==> config.mk <==
export PLATFORM = asap7
export DESIGN_NAME = multdiv_sequencer
export DESIGN_NICKNAME = d
export VERILOG_FILES = /design/src/rtl/multdiv_sequencer.sv
export SDC_FILE = /design/constraint.sdc
export NUM_CORES = 1
export LEC_CHECK = 0
export BUFFER_PORTS_ARGS = -buffer_cell BUFx4_ASAP7_75t_R
export CAP_MARGIN = 20
export CORE_MARGIN = 1
export CORE_UTILIZATION = 50
export CORNER = BC
export CTS_CLUSTER_DIAMETER = 10
export DETAILED_ROUTE_END_ITERATION = 12
export HOLD_SLACK_MARGIN = 5.0
export PLACE_DENSITY = 0.72
export SLEW_MARGIN = 10
export SYNTH_ARGS = -nofsm -noshare
export SYNTH_HDL_FRONTEND = slang
export SYNTH_SLANG_ARGS = --single-unit
==> constraint.sdc <==
# times in ps, capacitances in fF
create_clock -name clock -period 460 [get_ports clock]
set_input_delay 0 -clock clock [delete_from_list [all_inputs] [get_ports clock]]
set_output_delay 0 -clock clock [all_outputs]
set_load 1 [all_outputs]
==> src/rtl/multdiv_sequencer.sv <==
// multdiv_sequencer
//
// Control sequencer for the shared multiply/divide datapath. A one-cycle
// start pulse from execute moves the FSM through LOAD, then a fixed number
// of iteration steps (radix-4 Booth multiply or non-restoring divide),
// then a single DONE cycle that pulses data_resultRDY. A zero divisor seen
// in LOAD skips the iterations and reports data_exception in DONE.
//
// Ports:
//   clock, reset        rising-edge clock, asynchronous active-low reset
//   ctrl_MULT/ctrl_DIV  start pulses; MULT wins if both arrive together
//   divisor_zero        datapath flag sampled in LOAD for divides
//   booth_bits          multiplier window {q[1], q[0], q[-1]} during MULT
//   rem_neg             partial remainder sign during DIV
//   load                datapath latches operands (LOAD state)
//   shift_en            one iteration step (MULT or DIV state)
//   booth_op            {sub, x2, en} add/subtract M or 2M
//   div_sub             subtract divisor this step when 1, add when 0
//   busy                pipeline stall while LOAD/MULT/DIV
//   data_resultRDY      one-cycle result-valid pulse (DONE state)
//   data_exception      divide-by-zero, valid with data_resultRDY
//   count               iterations completed, cleared in LOAD, saturating

module multdiv_sequencer #(
    parameter int MULT_STEPS = 16,
    parameter int DIV_STEPS  = 32,
    parameter int CNT_W      = 6
) (
    input  logic             clock,
    input  logic             reset,
    input  logic             ctrl_MULT,
    input  logic             ctrl_DIV,
    input  logic             divisor_zero,
    input  logic [2:0]       booth_bits,
    input  logic             rem_neg,
    output logic             load,
    output logic             shift_en,
    output logic [2:0]       booth_op,
    output logic             div_sub,
    output logic             busy,
    output logic             data_resultRDY,
    output logic             data_exception,
    output logic [CNT_W-1:0] count
);

    typedef enum logic [2:0] {
        S_IDLE,
        S_LOAD,
        S_MULT,
        S_DIV,
        S_DONE
    } state_t;

    localparam logic [CNT_W-1:0] MULT_LAST = CNT_W'(MULT_STEPS - 1);
    localparam logic [CNT_W-1:0] DIV_LAST  = CNT_W'(DIV_STEPS - 1);

    state_t           state_q, state_d;
    logic             op_div_q, op_div_d;
    logic             exc_q, exc_d;
    logic [CNT_W-1:0] count_q, count_d;
    logic [CNT_W-1:0] count_inc;

    // Moore outputs are registered from the next-state decode so they line
    // up exactly with the state they describe.
    logic load_q, busy_q, rdy_q, exc_out_q, mult_act_q, div_act_q;

    assign count_inc = (count_q == {CNT_W{1'b1}}) ? count_q : count_q + 1'b1;

    // Next-state logic. IDLE and DONE both accept a new start so a result
    // cycle can be followed immediately by the next LOAD.
    always_comb begin
        state_d  = state_q;
        op_div_d = op_div_q;
        exc_d    = exc_q;
        count_d  = count_q;
        unique case (state_q)
            S_IDLE, S_DONE: begin
                state_d = S_IDLE;
                if (ctrl_MULT) begin
                    state_d  = S_LOAD;
                    op_div_d = 1'b0;
                end else if (ctrl_DIV) begin
                    state_d  = S_LOAD;
                    op_div_d = 1'b1;
                end
            end
            S_LOAD: begin
                count_d = '0;
                exc_d   = 1'b0;
                if (!op_div_q) begin
                    state_d = S_MULT;
                end else if (divisor_zero) begin
                    state_d = S_DONE;
                    exc_d   = 1'b1;
                end else begin
                    state_d = S_DIV;
                end
            end
            S_MULT: begin
                count_d = count_inc;
                if (count_q == MULT_LAST) state_d = S_DONE;
            end
            S_DIV: begin
                count_d = count_inc;
                if (count_q == DIV_LAST) state_d = S_DONE;
            end
            default: state_d = S_IDLE;
        endcase
    end

    always_ff @(posedge clock or negedge reset) begin
        if (!reset) begin
            state_q    <= S_IDLE;
            op_div_q   <= 1'b0;
            exc_q      <= 1'b0;
            count_q    <= '0;
            load_q     <= 1'b0;
            busy_q     <= 1'b0;
            rdy_q      <= 1'b0;
            exc_out_q  <= 1'b0;
            mult_act_q <= 1'b0;
            div_act_q  <= 1'b0;
        end else begin
            state_q    <= state_d;
            op_div_q   <= op_div_d;
            exc_q      <= exc_d;
            count_q    <= count_d;
            load_q     <= (state_d == S_LOAD);
            busy_q     <= (state_d == S_LOAD) || (state_d == S_MULT) || (state_d == S_DIV);
            rdy_q      <= (state_d == S_DONE);
            exc_out_q  <= (state_d == S_DONE) && exc_d;
            mult_act_q <= (state_d == S_MULT);
            div_act_q  <= (state_d == S_DIV);
        end
    end

    // Booth recoding of the window {q1,q0,q-1}: 011 means +2M, 100 means -2M,
    // mixed patterns mean +/-M, and the uniform patterns mean no add.
    logic [2:0] booth_dec;
    always_comb begin
        booth_dec = 3'b000;
        unique case (booth_bits)
            3'b000, 3'b111: booth_dec = 3'b000;
            3'b001, 3'b010: booth_dec = 3'b001;
            3'b011:         booth_dec = 3'b011;
            3'b100:         booth_dec = 3'b111;
            3'b101, 3'b110: booth_dec = 3'b101;
            default:        booth_dec = 3'b000;
        endcase
    end

    assign load           = load_q;
    assign busy           = busy_q;
    assign shift_en       = mult_act_q | div_act_q;
    assign booth_op       = mult_act_q ? booth_dec : 3'b000;
    assign div_sub        = div_act_q & ~rem_neg;
    assign data_resultRDY = rdy_q;
    assign data_exception = exc_out_q;
    assign count          = count_q;

endmodule

==> PnR_summary.wiki, run 1 <==
{| class="wikitable"
! Metric !! Value
|-
| Cell variety after synth || 27
|-
| Summed area of non-filler cells in the final layout || 17.5 um^2
|-
| Startpoint-to-endpoint class of the critical path || flip-flop to flip-flop
|-
| Portion of the post-synthesis area used by sequential elements || 47.3%
|-
| Initial core utilization || 52.5%
|-
| Number of top-level pins || 24
|-
| Slew HR || 84.2%
|-
| Data required, critical path || 481 ps
|-
| Tightest Pin Transition || 50.7 ps
|-
| Fin crit share || 38.5%
|-
| Post-CTS sizing || 0
|-
| DRT antenna net count || 0
|-
| Number of sinks handled by clock tree synthesis || 16
|-
| TritonCTS clock tree || done
|-
| Final Critical Period || 177 ps
|-
| Largest net degree at the start of global routing || 17
|-
| Cell row count || 18
|-
| Unrepaired setup endpoints after global routing || false
|-
| Total Wirelength || 242 um
|-
| Top achievable clock speed || 5650 MHz
|-
| Maximum net fanout on the critical path || 5
|-
| Average footprint of a synthesized cell || 0.138 um^2
|-
| Launching element type of the critical path || flip-flop
|-
| Final number of max-transition violations || 0
|-
| First DRT Iteration DRCs || 42
|-
| Core footprint || 24.4 um^2
|-
| Critical path arrival || 198 ps
|-
| Layout cell share with drive strength beyond 1 || 35.0%
|-
| Number of clock buffers inserted by TritonCTS || 3
|-
| Placed wire-length estimate || 192 um
|-
| Capturing instance or port of the critical path || count[0]
|-
| First-pass DRT Iterations || 2
|-
| Path class of the lowest-slack min-delay path || primary input to flip-flop
|-
| Placed standard-cell area || 16.7 um^2
|-
| Syn. warnings || 1
|-
| Reg-to-reg startpoint || count[3]
|-
| Max Buffers Root-to-Sink || 2
|-
| Total standard cell area after synthesis || 12.8 um^2
|-
| Final count of negative-setup-slack endpoints || 0
|-
| Run status || completed
|-
| Sum of negative setup slack || 0 ps
|-
| Leakage power total || 0.00868 uW
|-
| Cell at the root of the clock tree || BUFx2_ASAP7_75t_R
|-
| Final weighted congestion in routability-driven placement || 0.497
|-
| Number of global-route vias before repair || 926
|-
| Vias after detailed routing || 979
|-
| GRT Resource Usage Total || 6.42%
|-
| Die W || 7.06 um
|-
| Die area || 49.9 um^2
|-
| Overall Power || 293 uW
|-
| Final setup skew || 2.55 ps
|-
| Residual overflow from global routing || 0
|-
| Cells on worst reg2reg path || 4
|-
| Final number of hold-violating endpoints || 0
|-
| Fillcell total || 147
|-
| IR Drop Worst-Case VDD || 6.88 mV
|-
| Clock slew at reported path FFs || 20 ps
|-
| Routed wirelength normalized by instance count || 1.38 um
|-
| Capturing element type of the critical path || flip-flop
|-
| Number of remaining DRC errors || 0
|-
| Capture instance of the worst register-to-register path || count[0]
|-
| Final layout net count || 151
|-
| Global-route wire length before repair || 405 um
|-
| Number of H-tree levels || 1
|-
| Vertical die dimension || 7.06 um
|-
| Count of input and output buffers || 23
|-
| Instance count of the mapped netlist || 93
|-
| Worst reg2reg setup slack || 283 ps
|-
| Insertion delay of the later-clocked pin in the worst-skew pair || 32 ps
|-
| Layout area overhead || 36.7%
|-
| FF+latch count, synth || 16
|-
| Origin of the worst setup path || count[3]
|-
| Ant. Diodes || 0
|-
| Min-Delay Startpoint || divisor_zero
|-
| Maxcap violations || 0
|-
| PwrDens || 16700 nW/um^2
|-
| Vias per cell || 5.56
|}
worst min-delay path by stage:
stage	end	depth (start not counted)	slack, ps
floorplan	busy	0	-17
global placement	state_q[0]	1	10
detailed placement	state_q[0]	1	10
CTS	div_act_q	5	6
global route	load	3	6
finish	div_act_q	5	6
critical path: stages, from the launching register on:
cell,delay [ps]
DFFASRHQNx1_ASAP7_75t_R,53
OR4x1_ASAP7_75t_R,37
OR3x1_ASAP7_75t_R,35
NAND3x1_ASAP7_75t_R,19
OA211x2_ASAP7_75t_R,21
stage by stage:
step	hold WS, ps	util, %	std cells	worst slack (ps)
2_1_floorplan	-16.9	-	108	292
3_3_place_gp	9.57	68.5	165	288
3_5_place_dp	9.52	68.5	165	285
4_1_cts	5.52	71.8	176	283
5_1_grt	5.69	71.8	176	280
6_report	5.81	71.8	176	283
metal layers:
| metal | routed length [um] | GRT usage, % | vias to the layer above |
|---|---|---|---|
| M7 | 0 | 0 | - |
| M6 | 0 | 0 | 0 |
| M5 | 13 | 3.24 | 0 |
| M4 | 30 | 2.92 | 15 |
| M3 | 123 | 12.9 | 78 |
| M2 | 74 | 12.5 | 497 |
| M1 | - | - | 389 |
cell families (layout without fill, tap and decap cells):
group	after synthesis	count (layout)	synth area share, %
buffers and inverters	22	54	8.19
AO/OA/AOI/OAI	16	16	15.1
other	1	16	0.341
XOR/XNOR	1	1	1.25
flip-flops	16	16	47.3
AND/OR/NAND/NOR	37	37	27.8
where the power goes:
| group | internal (uW) | switching, uW | total (uW) |
|---|---|---|---|
| Clock | 8.90 | 15.3 | 24.2 |
| Sequential | 83.2 | 26.3 | 110 |
| Combinational | 89.9 | 69.1 | 159 |
timing repair:
item	in CTS	in global routing
setup buffers	0	0
hold endpoints to repair	24	0
hold buffers	8	0
sequential cells by signal, summed over array words and instances (netlist names):
name and flops:
count 6, state_q 2, busy 1, data_exception 1, data_resultRDY 1, div_act_q 1, exc_q 1, load 1
mult_act_q 1, op_div_q 1
Yosys cell counts, drive strengths merged:
cell type	number	share of area, %
AND2	3	2.0
AND3	11	8.4
AND4	2	1.6
AO21	3	2.0
AO221	1	1.1
AO32	1	0.91
AO33	1	1.1
AOI21	1	0.91
AOI211	2	2.7
AOI22	1	1.1
BUF	2	1.1
DFFASRHQN	16	47
INV	20	7.1
NAND2	4	2.7
NAND3	1	1.3
NOR2	6	4.1
NOR3	1	1.3
OA21	3	2.4
OA211	3	2.7
OR2	1	0.68
OR3	7	4.9
OR4	1	0.80
TIEHI	1	0.34
XNOR2	1	1.3
cell usage in the layout (no fill, tap or decap):
| cell type | Yosys | layout |
|---|---|---|
| AND3x4_ASAP7_75t_R | 1 | 1 |
| DFFASRHQNx1_ASAP7_75t_R | 16 | 16 |
| XNOR2x2_ASAP7_75t_R | 1 | 1 |
| INVx1_ASAP7_75t_R | 19 | 19 |
| OR3x2_ASAP7_75t_R | 1 | 1 |
| INVx3_ASAP7_75t_R | 1 | 1 |
| AOI21x1_ASAP7_75t_R | 1 | 1 |
| OR4x1_ASAP7_75t_R | 1 | 1 |
| AND2x2_ASAP7_75t_R | 3 | 3 |
| AOI211x1_ASAP7_75t_R | 2 | 2 |
| AOI22x1_ASAP7_75t_R | 1 | 1 |
| OA21x2_ASAP7_75t_R | 3 | 3 |
| BUFx4_ASAP7_75t_R | 0 | 23 |
| AO33x2_ASAP7_75t_R | 1 | 1 |
| OR2x2_ASAP7_75t_R | 1 | 1 |
| TIEHIx1_ASAP7_75t_R | 1 | 16 |
| AO221x1_ASAP7_75t_R | 1 | 1 |
| NOR3x1_ASAP7_75t_R | 1 | 1 |
| NAND3x1_ASAP7_75t_R | 1 | 1 |
| NOR2x1_ASAP7_75t_R | 6 | 6 |
| AO21x1_ASAP7_75t_R | 3 | 3 |
| AND3x1_ASAP7_75t_R | 10 | 10 |
| OA211x2_ASAP7_75t_R | 3 | 3 |
| AO32x1_ASAP7_75t_R | 1 | 1 |
| BUFx2_ASAP7_75t_R | 2 | 11 |
| NAND2x1_ASAP7_75t_R | 4 | 4 |
| AND4x1_ASAP7_75t_R | 2 | 2 |
| OR3x1_ASAP7_75t_R | 6 | 6 |
area by class of cell:
class	instances	area, um^2	area share, %
Clock buffer	3	0.219	1.25
Inverter	20	0.904	5.16
Multi-Input combinational cell	54	5.66	32.3
Sequential cell	16	6.07	34.6
Tap cell	36	1.05	5.99
Tie cell	16	0.700	3.99
Timing Repair Buffer	31	2.93	16.7
No activity file was read; power rests on OpenSTA's default activity.
==> run 2, diff against run 1 <==
--- a/config.mk
+++ b/config.mk
@@ -8,7 +8,7 @@
 export BUFFER_PORTS_ARGS = -buffer_cell BUFx4_ASAP7_75t_R
 export CAP_MARGIN = 20
 export CORE_MARGIN = 1
-export CORE_UTILIZATION = 50
+export CORE_UTILIZATION = 48
 export CORNER = BC
 export CTS_CLUSTER_DIAMETER = 10
 export DETAILED_ROUTE_END_ITERATION = 12
==> constraint.sdc (replaced) <==
# times in ps, capacitances in fF
create_clock -name clock -period 140 [get_ports clock]
set_input_delay 0 -clock clock [delete_from_list [all_inputs] [get_ports clock]]
set_output_delay 0 -clock clock [all_outputs]
set_load 1 [all_outputs]
==> run 2 against run 1 <==
Compared with the run above:
- the run now ends with negative setup slack unresolved
- maximum frequency increased by 9.7%
- critical path type unchanged
- largest cell class unchanged
- sequential power grew to 3.1 times the previous value
- highest routed layer unchanged
- largest power group unchanged
- total power grew to 4.0 times the previous value
==> PnR_summary.wiki, run 2 (synthesized netlist as in run 1, its figures left out) <==
{| class="wikitable"
! Metric !! Value
|-
| Final number of max-transition violations || 0 (unchanged)
|-
| Critical Path, Cell by Cell || OR4x1 -> OR3x1 -> AOI22x1 -> AND3x1
|-
| Internal power of the cells || 757 uW (+320%)
|-
| Leading cell type in the layout, fill and taps excluded || BUFx4_ASAP7_75t_R
|-
| Initial core utilization || 51.4% (-1.1 points)
|-
| Capture instance of the worst register-to-register path || mult_act_q
|-
| Fin crit share || 115% (+77 points)
|-
| Delay of the slowest cell on the worst path || 46 ps (-8 ps)
|-
| Path class of the lowest-slack min-delay path || primary input to async pin
|-
| Maxcap violations || 0 (unchanged)
|-
| GRT Resource Usage Total || 6.82% (+0.39 points)
|-
| TritonCTS clock tree || done
|-
| Final number of hold-violating endpoints || 0 (unchanged)
|-
| Register Area || 6.07 um^2 (unchanged)
|-
| Switching Fraction || 35.1% (-2.8 points)
|-
| Final setup skew || 2.59 ps (+0.0441 ps)
|-
| Data required, critical path || 159 ps (-322 ps)
|-
| IR Drop Worst-Case VDD || 20.7 mV (+200%)
|-
| First DRT Iteration DRCs || 11 (-74%)
|-
| Number of H-tree levels || 1 (unchanged)
|-
| PwrDens || 58600 nW/um^2 (+250%)
|-
| Vias per cell || 5.55 (-0.22%)
|-
| Total Wirelength || 262 um (+8.3%)
|-
| Power share of the sequential group || 29.0% (-8.4 points)
|-
| Final count of negative-setup-slack endpoints || 14 (+14)
|-
| Post-layout util || 79.7% (+7.9 points)
|-
| Violated checks || negative setup slack
|-
| Maximum net fanout on the critical path || 4 (-1)
|-
| Number of remaining DRC errors || 0 (unchanged)
|-
| Number of sinks handled by clock tree synthesis || 16 (unchanged)
|-
| Placement Setup Slack || -17.9 ps (-303 ps)
|-
| Fillcell total || 140 (-4.8%)
|-
| Reg-to-reg startpoint || count[0]
|-
| Largest register FFs || 6 (unchanged)
|-
| Residual overflow from global routing || 0 (unchanged)
|-
| Count of input and output buffers || 23 (unchanged)
|-
| Clock slew at reported path FFs || 22 ps (+2 ps)
|-
| Ant. Diodes || 0 (unchanged)
|-
| Capturing element type of the critical path || flip-flop
|-
| Placed standard-cell area || 18.6 um^2 (+11%)
|-
| Slowest cell on the critical path || DFFASRHQNx1_ASAP7_75t_R
|-
| Max Buffers Root-to-Sink || 2 (unchanged)
|-
| DRT antenna net count || 0 (unchanged)
|-
| Launching element type of the critical path || flip-flop
|-
| Run status || complete, but fails checks
|-
| Cell at the root of the clock tree || BUFx2_ASAP7_75t_R
|-
| Slew HR || 84.0% (-0.16 points)
|-
| Tightest Pin Transition || 51.2 ps (+0.525 ps)
|-
| Die W || 7.17 um (+1.5%)
|-
| Layout cell share with drive strength beyond 1 || 48.1% (+13 points)
|-
| Final layout net count || 172 (+14%)
|-
| Layout area overhead || 55.1%
|-
| Sum of negative setup slack || -178 ps (-178 ps)
|-
| Unrepaired setup endpoints after global routing || true
|-
| Summed area of non-filler cells in the final layout || 19.9 um^2 (+13%)
|-
| Placed wire-length estimate || 212 um (+10%)
|-
| Core footprint || 24.9 um^2 (+2.2%)
|-
| Origin of the worst setup path || count[0]
|-
| Setup slack after layout || -21.4 ps (-304 ps)
|-
| Largest net degree at the start of global routing || 17 (unchanged)
|-
| Relative contribution of the clock network to total power || 10.0% (+1.7 points)
|-
| Leakage power total || 0.0114 uW (+31%)
|-
| Number of global-route vias before repair || 1072 (+16%)
|-
| Top achievable clock speed || 6200 MHz (+9.7%)
|-
| Final Critical Period || 161 ps (-15.6 ps)
|-
| Number of top-level pins || 24 (unchanged)
|-
| Capturing instance or port of the critical path || mult_act_q
|-
| Routed wirelength normalized by instance count || 1.32 um (-3.8%)
|-
| Worst reg2reg setup slack || -21 ps (-304 ps)
|-
| Top library cells by usage in the layout, fill and taps aside || BUFx4_ASAP7_75t_R, BUFx3_ASAP7_75t_R, INVx1_ASAP7_75t_R, DFFASRHQNx1_ASAP7_75t_R, TIEHIx1_ASAP7_75t_R
|-
| Global-route wire length before repair || 441 um (+8.9%)
|-
| Insertion delay of the later-clocked pin in the worst-skew pair || 32 ps (about the same)
|-
| Number of clock buffers inserted by TritonCTS || 3 (unchanged)
|-
| Critical path arrival || 181 ps (-17 ps)
|-
| Cells on worst reg2reg path || 4 (unchanged)
|-
| Die area || 51.4 um^2 (+3.0%)
|-
| Gate power share || 61.1% (+6.8 points)
|-
| Final weighted congestion in routability-driven placement || 0.531 (+6.8%)
|-
| Vias after detailed routing || 1099 (+12%)
|-
| First-pass DRT Iterations || 2 (unchanged)
|-
| Vertical die dimension || 7.17 um (+1.5%)
|-
| Startpoint-to-endpoint class of the critical path || flip-flop to flip-flop
|-
| Cell row count || 18 (unchanged)
|-
| Sw power || 408 uW (+270%)
|-
| Multi-input gate area || 5.86 um^2 (+3.6%)
|}
run 2: cell count changes in the layout (fill, tap and decap cells not counted):
cell / previous run / this run
NOR2x2_ASAP7_75t_R: 0 / 2
BUFx8_ASAP7_75t_R: 0 / 1
AND2x2_ASAP7_75t_R: 3 / 2
INVx1_ASAP7_75t_R: 19 / 16
BUFx2_ASAP7_75t_R: 11 / 13
AND2x4_ASAP7_75t_R: 0 / 1
NOR2x1_ASAP7_75t_R: 6 / 4
INVx2_ASAP7_75t_R: 0 / 3
OR3x2_ASAP7_75t_R: 1 / 3
BUFx6f_ASAP7_75t_R: 0 / 2
BUFx3_ASAP7_75t_R: 0 / 17
OR3x1_ASAP7_75t_R: 6 / 4
run 2: power groups by stage:
stage	registers [uW]	logic [uW]	clock network (uW)
floorplan	354	391	0
detailed placement	342	688	0
global placement	340	681	0
CTS	338	702	116
global route	344	740	121
finish	337	711	116
run 2: per-layer routing:
layer | GRT usage [%] | vias up | routed length (um)
M7 | 0 | - | 0
M2 | 12.8 | 597 | 89
M4 | 2.48 | 17 | 21
M3 | 15.2 | 53 | 139
M1 | - | 432 | -
M6 | 0 | 0 | 0
M5 | 2.62 | 0 | 11
run 2: worst min-delay path by stage:
stage | from | cells after the start | slack [ps] | end
6_report | reset | 4 | 10 | count[4]
5_1_grt | reset | 4 | 9 | count[5]
4_1_cts | ctrl_DIV | 3 | 5 | load
3_5_place_dp | reset | 1 | 9 | count[4]
3_3_place_gp | reset | 1 | 10 | count[4]
2_1_floorplan | reset | 0 | -17 | busy
run 2: worst max-delay path, delay by kind of cell, from the launching register on:
| kind | cells | cell delay [ps] |
|---|---|---|
| flops | 1 | 46 |
| simple gates | 3 | 83 |
| compound gates | 1 | 19 |
run 2: area by class of cell:
| class | instances | area share [%] |
|---|---|---|
| inverters | 20 | 4.77 |
| repair buffers | 52 | 24.4 |
| flip-flops and latches | 16 | 30.5 |
| clock buffers | 4 | 1.98 |
| tie cells | 16 | 3.52 |
| multi-input cells | 54 | 29.5 |
| well taps | 36 | 5.28 |
run 2: repair_timing:
action,4_1_cts,5_1_grt
setup buffers,0,1
endpoints found under the setup margin,14,15
pin swaps,13,6
hold endpoints to repair,23,1
hold buffers,8,2
gates resized for setup,2,2
run 2: stage by stage:
step	power (uW)	hold WS [ps]	cells
final	1170	9.92	198
after CTS	1160	5.49	196
after detailed placement	1030	9.11	184
after global routing	1200	8.78	198
after global placement	1020	9.51	184
after floorplan	745	-16.9	108
==> run 3, diff against run 2 <==
--- a/config.mk
+++ b/config.mk
@@ -8,12 +8,12 @@
 export BUFFER_PORTS_ARGS = -buffer_cell BUFx4_ASAP7_75t_R
 export CAP_MARGIN = 20
 export CORE_MARGIN = 1
-export CORE_UTILIZATION = 48
+export CORE_UTILIZATION = 40
 export CORNER = BC
 export CTS_CLUSTER_DIAMETER = 10
 export DETAILED_ROUTE_END_ITERATION = 12
 export HOLD_SLACK_MARGIN = 5.0
-export PLACE_DENSITY = 0.72
+export PLACE_DENSITY = 0.62
 export SLEW_MARGIN = 10
 export SYNTH_ARGS = -nofsm -noshare
 export SYNTH_HDL_FRONTEND = slang
==> run 3 against run 2 <==
Compared with the run above:
- the flow still finishes with violations (negative setup slack)
- clock skew decreased by 0.36 ps
- wire length unchanged
- first-iteration DRC count increased by 130%
- via count decreased by 2.8%
- largest cell class unchanged
- largest power group unchanged
==> PnR_summary.wiki, run 3 (synthesized netlist as in run 1, its figures left out) <==
{| class="wikitable"
! Metric !! Value
|-
| Capturing instance or port of the critical path || count[1]
|-
| Largest register FFs || 6 (unchanged)
|-
| Leading cell type in the layout, fill and taps excluded || BUFx4_ASAP7_75t_R
|-
| DRT antenna net count || 0 (unchanged)
|-
| Min-Delay Startpoint || ctrl_DIV
|-
| Launching element type of the critical path || flip-flop
|-
| Number of sinks handled by clock tree synthesis || 16 (unchanged)
|-
| Final Critical Period || 159 ps (-2.89 ps)
|-
| Startpoint-to-endpoint class of the critical path || flip-flop to flip-flop
|-
| Die area || 58.7 um^2 (+14%)
|-
| Residual overflow from global routing || 0 (unchanged)
|-
| Cells on worst reg2reg path || 4 (unchanged)
|-
| Post-layout util || 64.3% (-15 points)
|-
| Clock slew at reported path FFs || 21 ps (about the same)
|-
| Tightest Pin Transition || 52.7 ps (+1.51 ps)
|-
| Top library cells by usage in the layout, fill and taps aside || BUFx4_ASAP7_75t_R, INVx1_ASAP7_75t_R, DFFASRHQNx1_ASAP7_75t_R, TIEHIx1_ASAP7_75t_R, BUFx3_ASAP7_75t_R
|-
| Vias per cell || 5.39 (-2.8%)
|-
| Core footprint || 30.3 um^2 (+22%)
|-
| Delay of the slowest cell on the worst path || 47 ps (about the same)
|-
| Final layout net count || 168 (-2.3%)
|-
| Worst reg2reg setup slack || -19 ps (+3 ps)
|-
| Die W || 7.66 um (+6.9%)
|-
| Violated checks || negative setup slack
|-
| Number of global-route vias before repair || 1002 (-6.5%)
|-
| Vertical die dimension || 7.66 um (+6.9%)
|-
| Layout cell share with drive strength beyond 1 || 44.9% (-3.2 points)
|-
| IR Drop Worst-Case VDD || 24.2 mV (+17%)
|-
| Top achievable clock speed || 6310 MHz (+1.8%)
|-
| Number of clock buffers inserted by TritonCTS || 3 (unchanged)
|-
| Leakage power total || 0.0108 uW (-4.5%)
|-
| Non-filler instance count after layout || 198 (unchanged)
|-
| Vias after detailed routing || 1068 (-2.8%)
|-
| Power share of the sequential group || 29.7% (+0.7 points)
|-
| Final setup skew || 2.23 ps (-0.363 ps)
|-
| Insertion delay of the later-clocked pin in the worst-skew pair || 32 ps (about the same)
|-
| Maximum net fanout on the critical path || 5 (+1)
|-
| Placed wire-length estimate || 208 um (-1.9%)
|-
| Origin of the worst setup path || count[1]
|-
| Cell at the root of the clock tree || BUFx2_ASAP7_75t_R
|-
| Slowest cell on the critical path || DFFASRHQNx1_ASAP7_75t_R
|-
| Max Buffers Root-to-Sink || 2 (unchanged)
|-
| Total Wirelength || 262 um (unchanged)
|-
| Count of buffer and inverter cells on the critical path || 0 (unchanged)
|-
| Capture instance of the worst register-to-register path || count[1]
|-
| Number of top-level pins || 24 (unchanged)
|-
| M4 demand-to-capacity share in global routing || 1.98% (-0.50 points)
|-
| Final weighted congestion in routability-driven placement || 0.477 (-10%)
|-
| Routed wirelength normalized by instance count || 1.32 um (unchanged)
|-
| Layout area overhead || 52.1%
|-
| Number of H-tree levels || 1 (unchanged)
|-
| Critical path arrival || 180 ps (about the same)
|-
| Final number of hold-violating endpoints || 0 (unchanged)
|-
| Total number of cells along the worst setup path || 4 (unchanged)
|-
| Final count of negative-setup-slack endpoints || 12 (-2)
|-
| Ant. Diodes || 0 (unchanged)
|-
| Cell row count || 20 (+2)
|-
| Switching Fraction || 34.9% (-0.19 points)
|-
| Maxcap violations || 0 (unchanged)
|-
| Overall Power || 1130 uW (-3.2%)
|-
| Slew HR || 83.5% (-0.47 points)
|-
| Number of placed instances with taps included || 185 (+0.54%)
|-
| Internal power of the cells || 734 uW (-3.0%)
|-
| Number of remaining DRC errors || 0 (unchanged)
|-
| Path class of the lowest-slack min-delay path || primary input to flip-flop
|-
| Sw power || 393 uW (-3.8%)
|-
| Cell class contributing the biggest share of worst-path delay || simple AND/OR/NAND/NOR gates
|-
| Global-route wire length before repair || 440 um (-0.23%)
|-
| Worst hold slack after final layout || 5.71 ps (-4.22 ps)
|-
| Fin crit share || 113% (-2.1 points)
|-
| First-pass DRT Iterations || 2 (unchanged)
|-
| Run status || complete, but fails checks
|-
| Relative contribution of the clock network to total power || 10.2% (+0.2 points)
|-
| Fraction of M3 tracks used by global routing || 11.1% (-4.0 points)
|-
| Initial core utilization || 42.3% (-9.1 points)
|-
| Critical Path, Cell by Cell || OR4x1 -> OR3x2 -> NAND2x1 -> AND3x1
|-
| GR peak layer || M2
|-
| Capturing element type of the critical path || flip-flop
|-
| Unrepaired setup endpoints after global routing || true
|-
| Reg-to-reg startpoint || count[1]
|-
| Count of input and output buffers || 23 (unchanged)
|-
| M2 GRT Util || 13.3% (+0.43 points)
|-
| TritonCTS clock tree || done
|-
| Gate power share || 60.1% (-1.0 points)
|-
| Setup slack after layout || -18.5 ps (+2.89 ps)
|-
| Largest net degree at the start of global routing || 17 (unchanged)
|-
| GRT Resource Usage Total || 5.89% (-0.93 points)
|-
| Final number of max-transition violations || 0 (unchanged)
|-
| Data required, critical path || 161 ps (+2 ps)
|-
| PwrDens || 57800 nW/um^2 (-1.4%)
|-
| First DRT Iteration DRCs || 25 (+14)
|}
==> run 3: changes by cell type in the layout (fill, tap and decap cells not counted), sizes merged <==
cell,before,now
BUF,56,52
==> run 3: power groups by stage <==
| stage | logic [uW] | registers [uW] | clock network (uW) |
|---|---|---|---|
| 2_1_floorplan | 391 | 354 | 0 |
| 3_3_place_gp | 656 | 344 | 0 |
| 3_5_place_dp | 659 | 346 | 0 |
| 4_1_cts | 678 | 336 | 118 |
| 5_1_grt | 706 | 341 | 123 |
| 6_report | 677 | 335 | 115 |
==> run 3: what timing repair did <==
action | CTS | global route
resized for setup | 0 | 1
setup endpoints to repair | 13 | 14
hold buffers | 8 | 0
endpoints found under the hold margin | 24 | 0
pin swaps | 11 | 5
setup buffers | 1 | 0
==> run 3: how the worst min path moves through the flow <==
stage | endpoint | slack, ps | cells past startpoint
detailed placement | op_div_q | 9 | 1
global route | load | 5 | 3
floorplan | busy | -17 | 0
CTS | load | 5 | 3
global placement | op_div_q | 10 | 1
finish | load | 6 | 3
==> run 3: layout make-up <==
class                   instances  area (um^2)
clock buffers                   4        0.394
fillers                       173         10.8
inverters                      20        0.948
multi-input cells              54         5.74
flip-flops and latches         16         6.07
well taps                      40         1.17
tie cells                      16        0.700
repair buffers                 48         4.48
==> run 3: metal layers <==
metal  vias to the layer above  routed length (um)  share of wire [%]
M1                         424                   -                  -
M2                         567                 102                 39
M3                          64                 121                 46
M4                          13                  26                9.9
M5                           0                  11                4.2
M6                           0                   0                  0
M7                           -                   0                  0
==> run 3: per-stage QoR <==
step / setup WS [ps] / instance area, um^2 / setup TNS (ps)
after CTS: -17.6 / 19.5 / -148
final: -18.5 / 19.5 / -150
after floorplan: -17.8 / 13.6 / -131
after global placement: -21.1 / 18.4 / -170
after detailed placement: -22.9 / 18.4 / -179
after global routing: -22.9 / 19.5 / -195
==> run 3: worst reg2reg max path: stages, from the launching register on <==
cell	delay, ps
DFFASRHQNx1_ASAP7_75t_R	47
OR4x1_ASAP7_75t_R	35
OR3x2_ASAP7_75t_R	34
NAND2x1_ASAP7_75t_R	13
AND3x1_ASAP7_75t_R	19
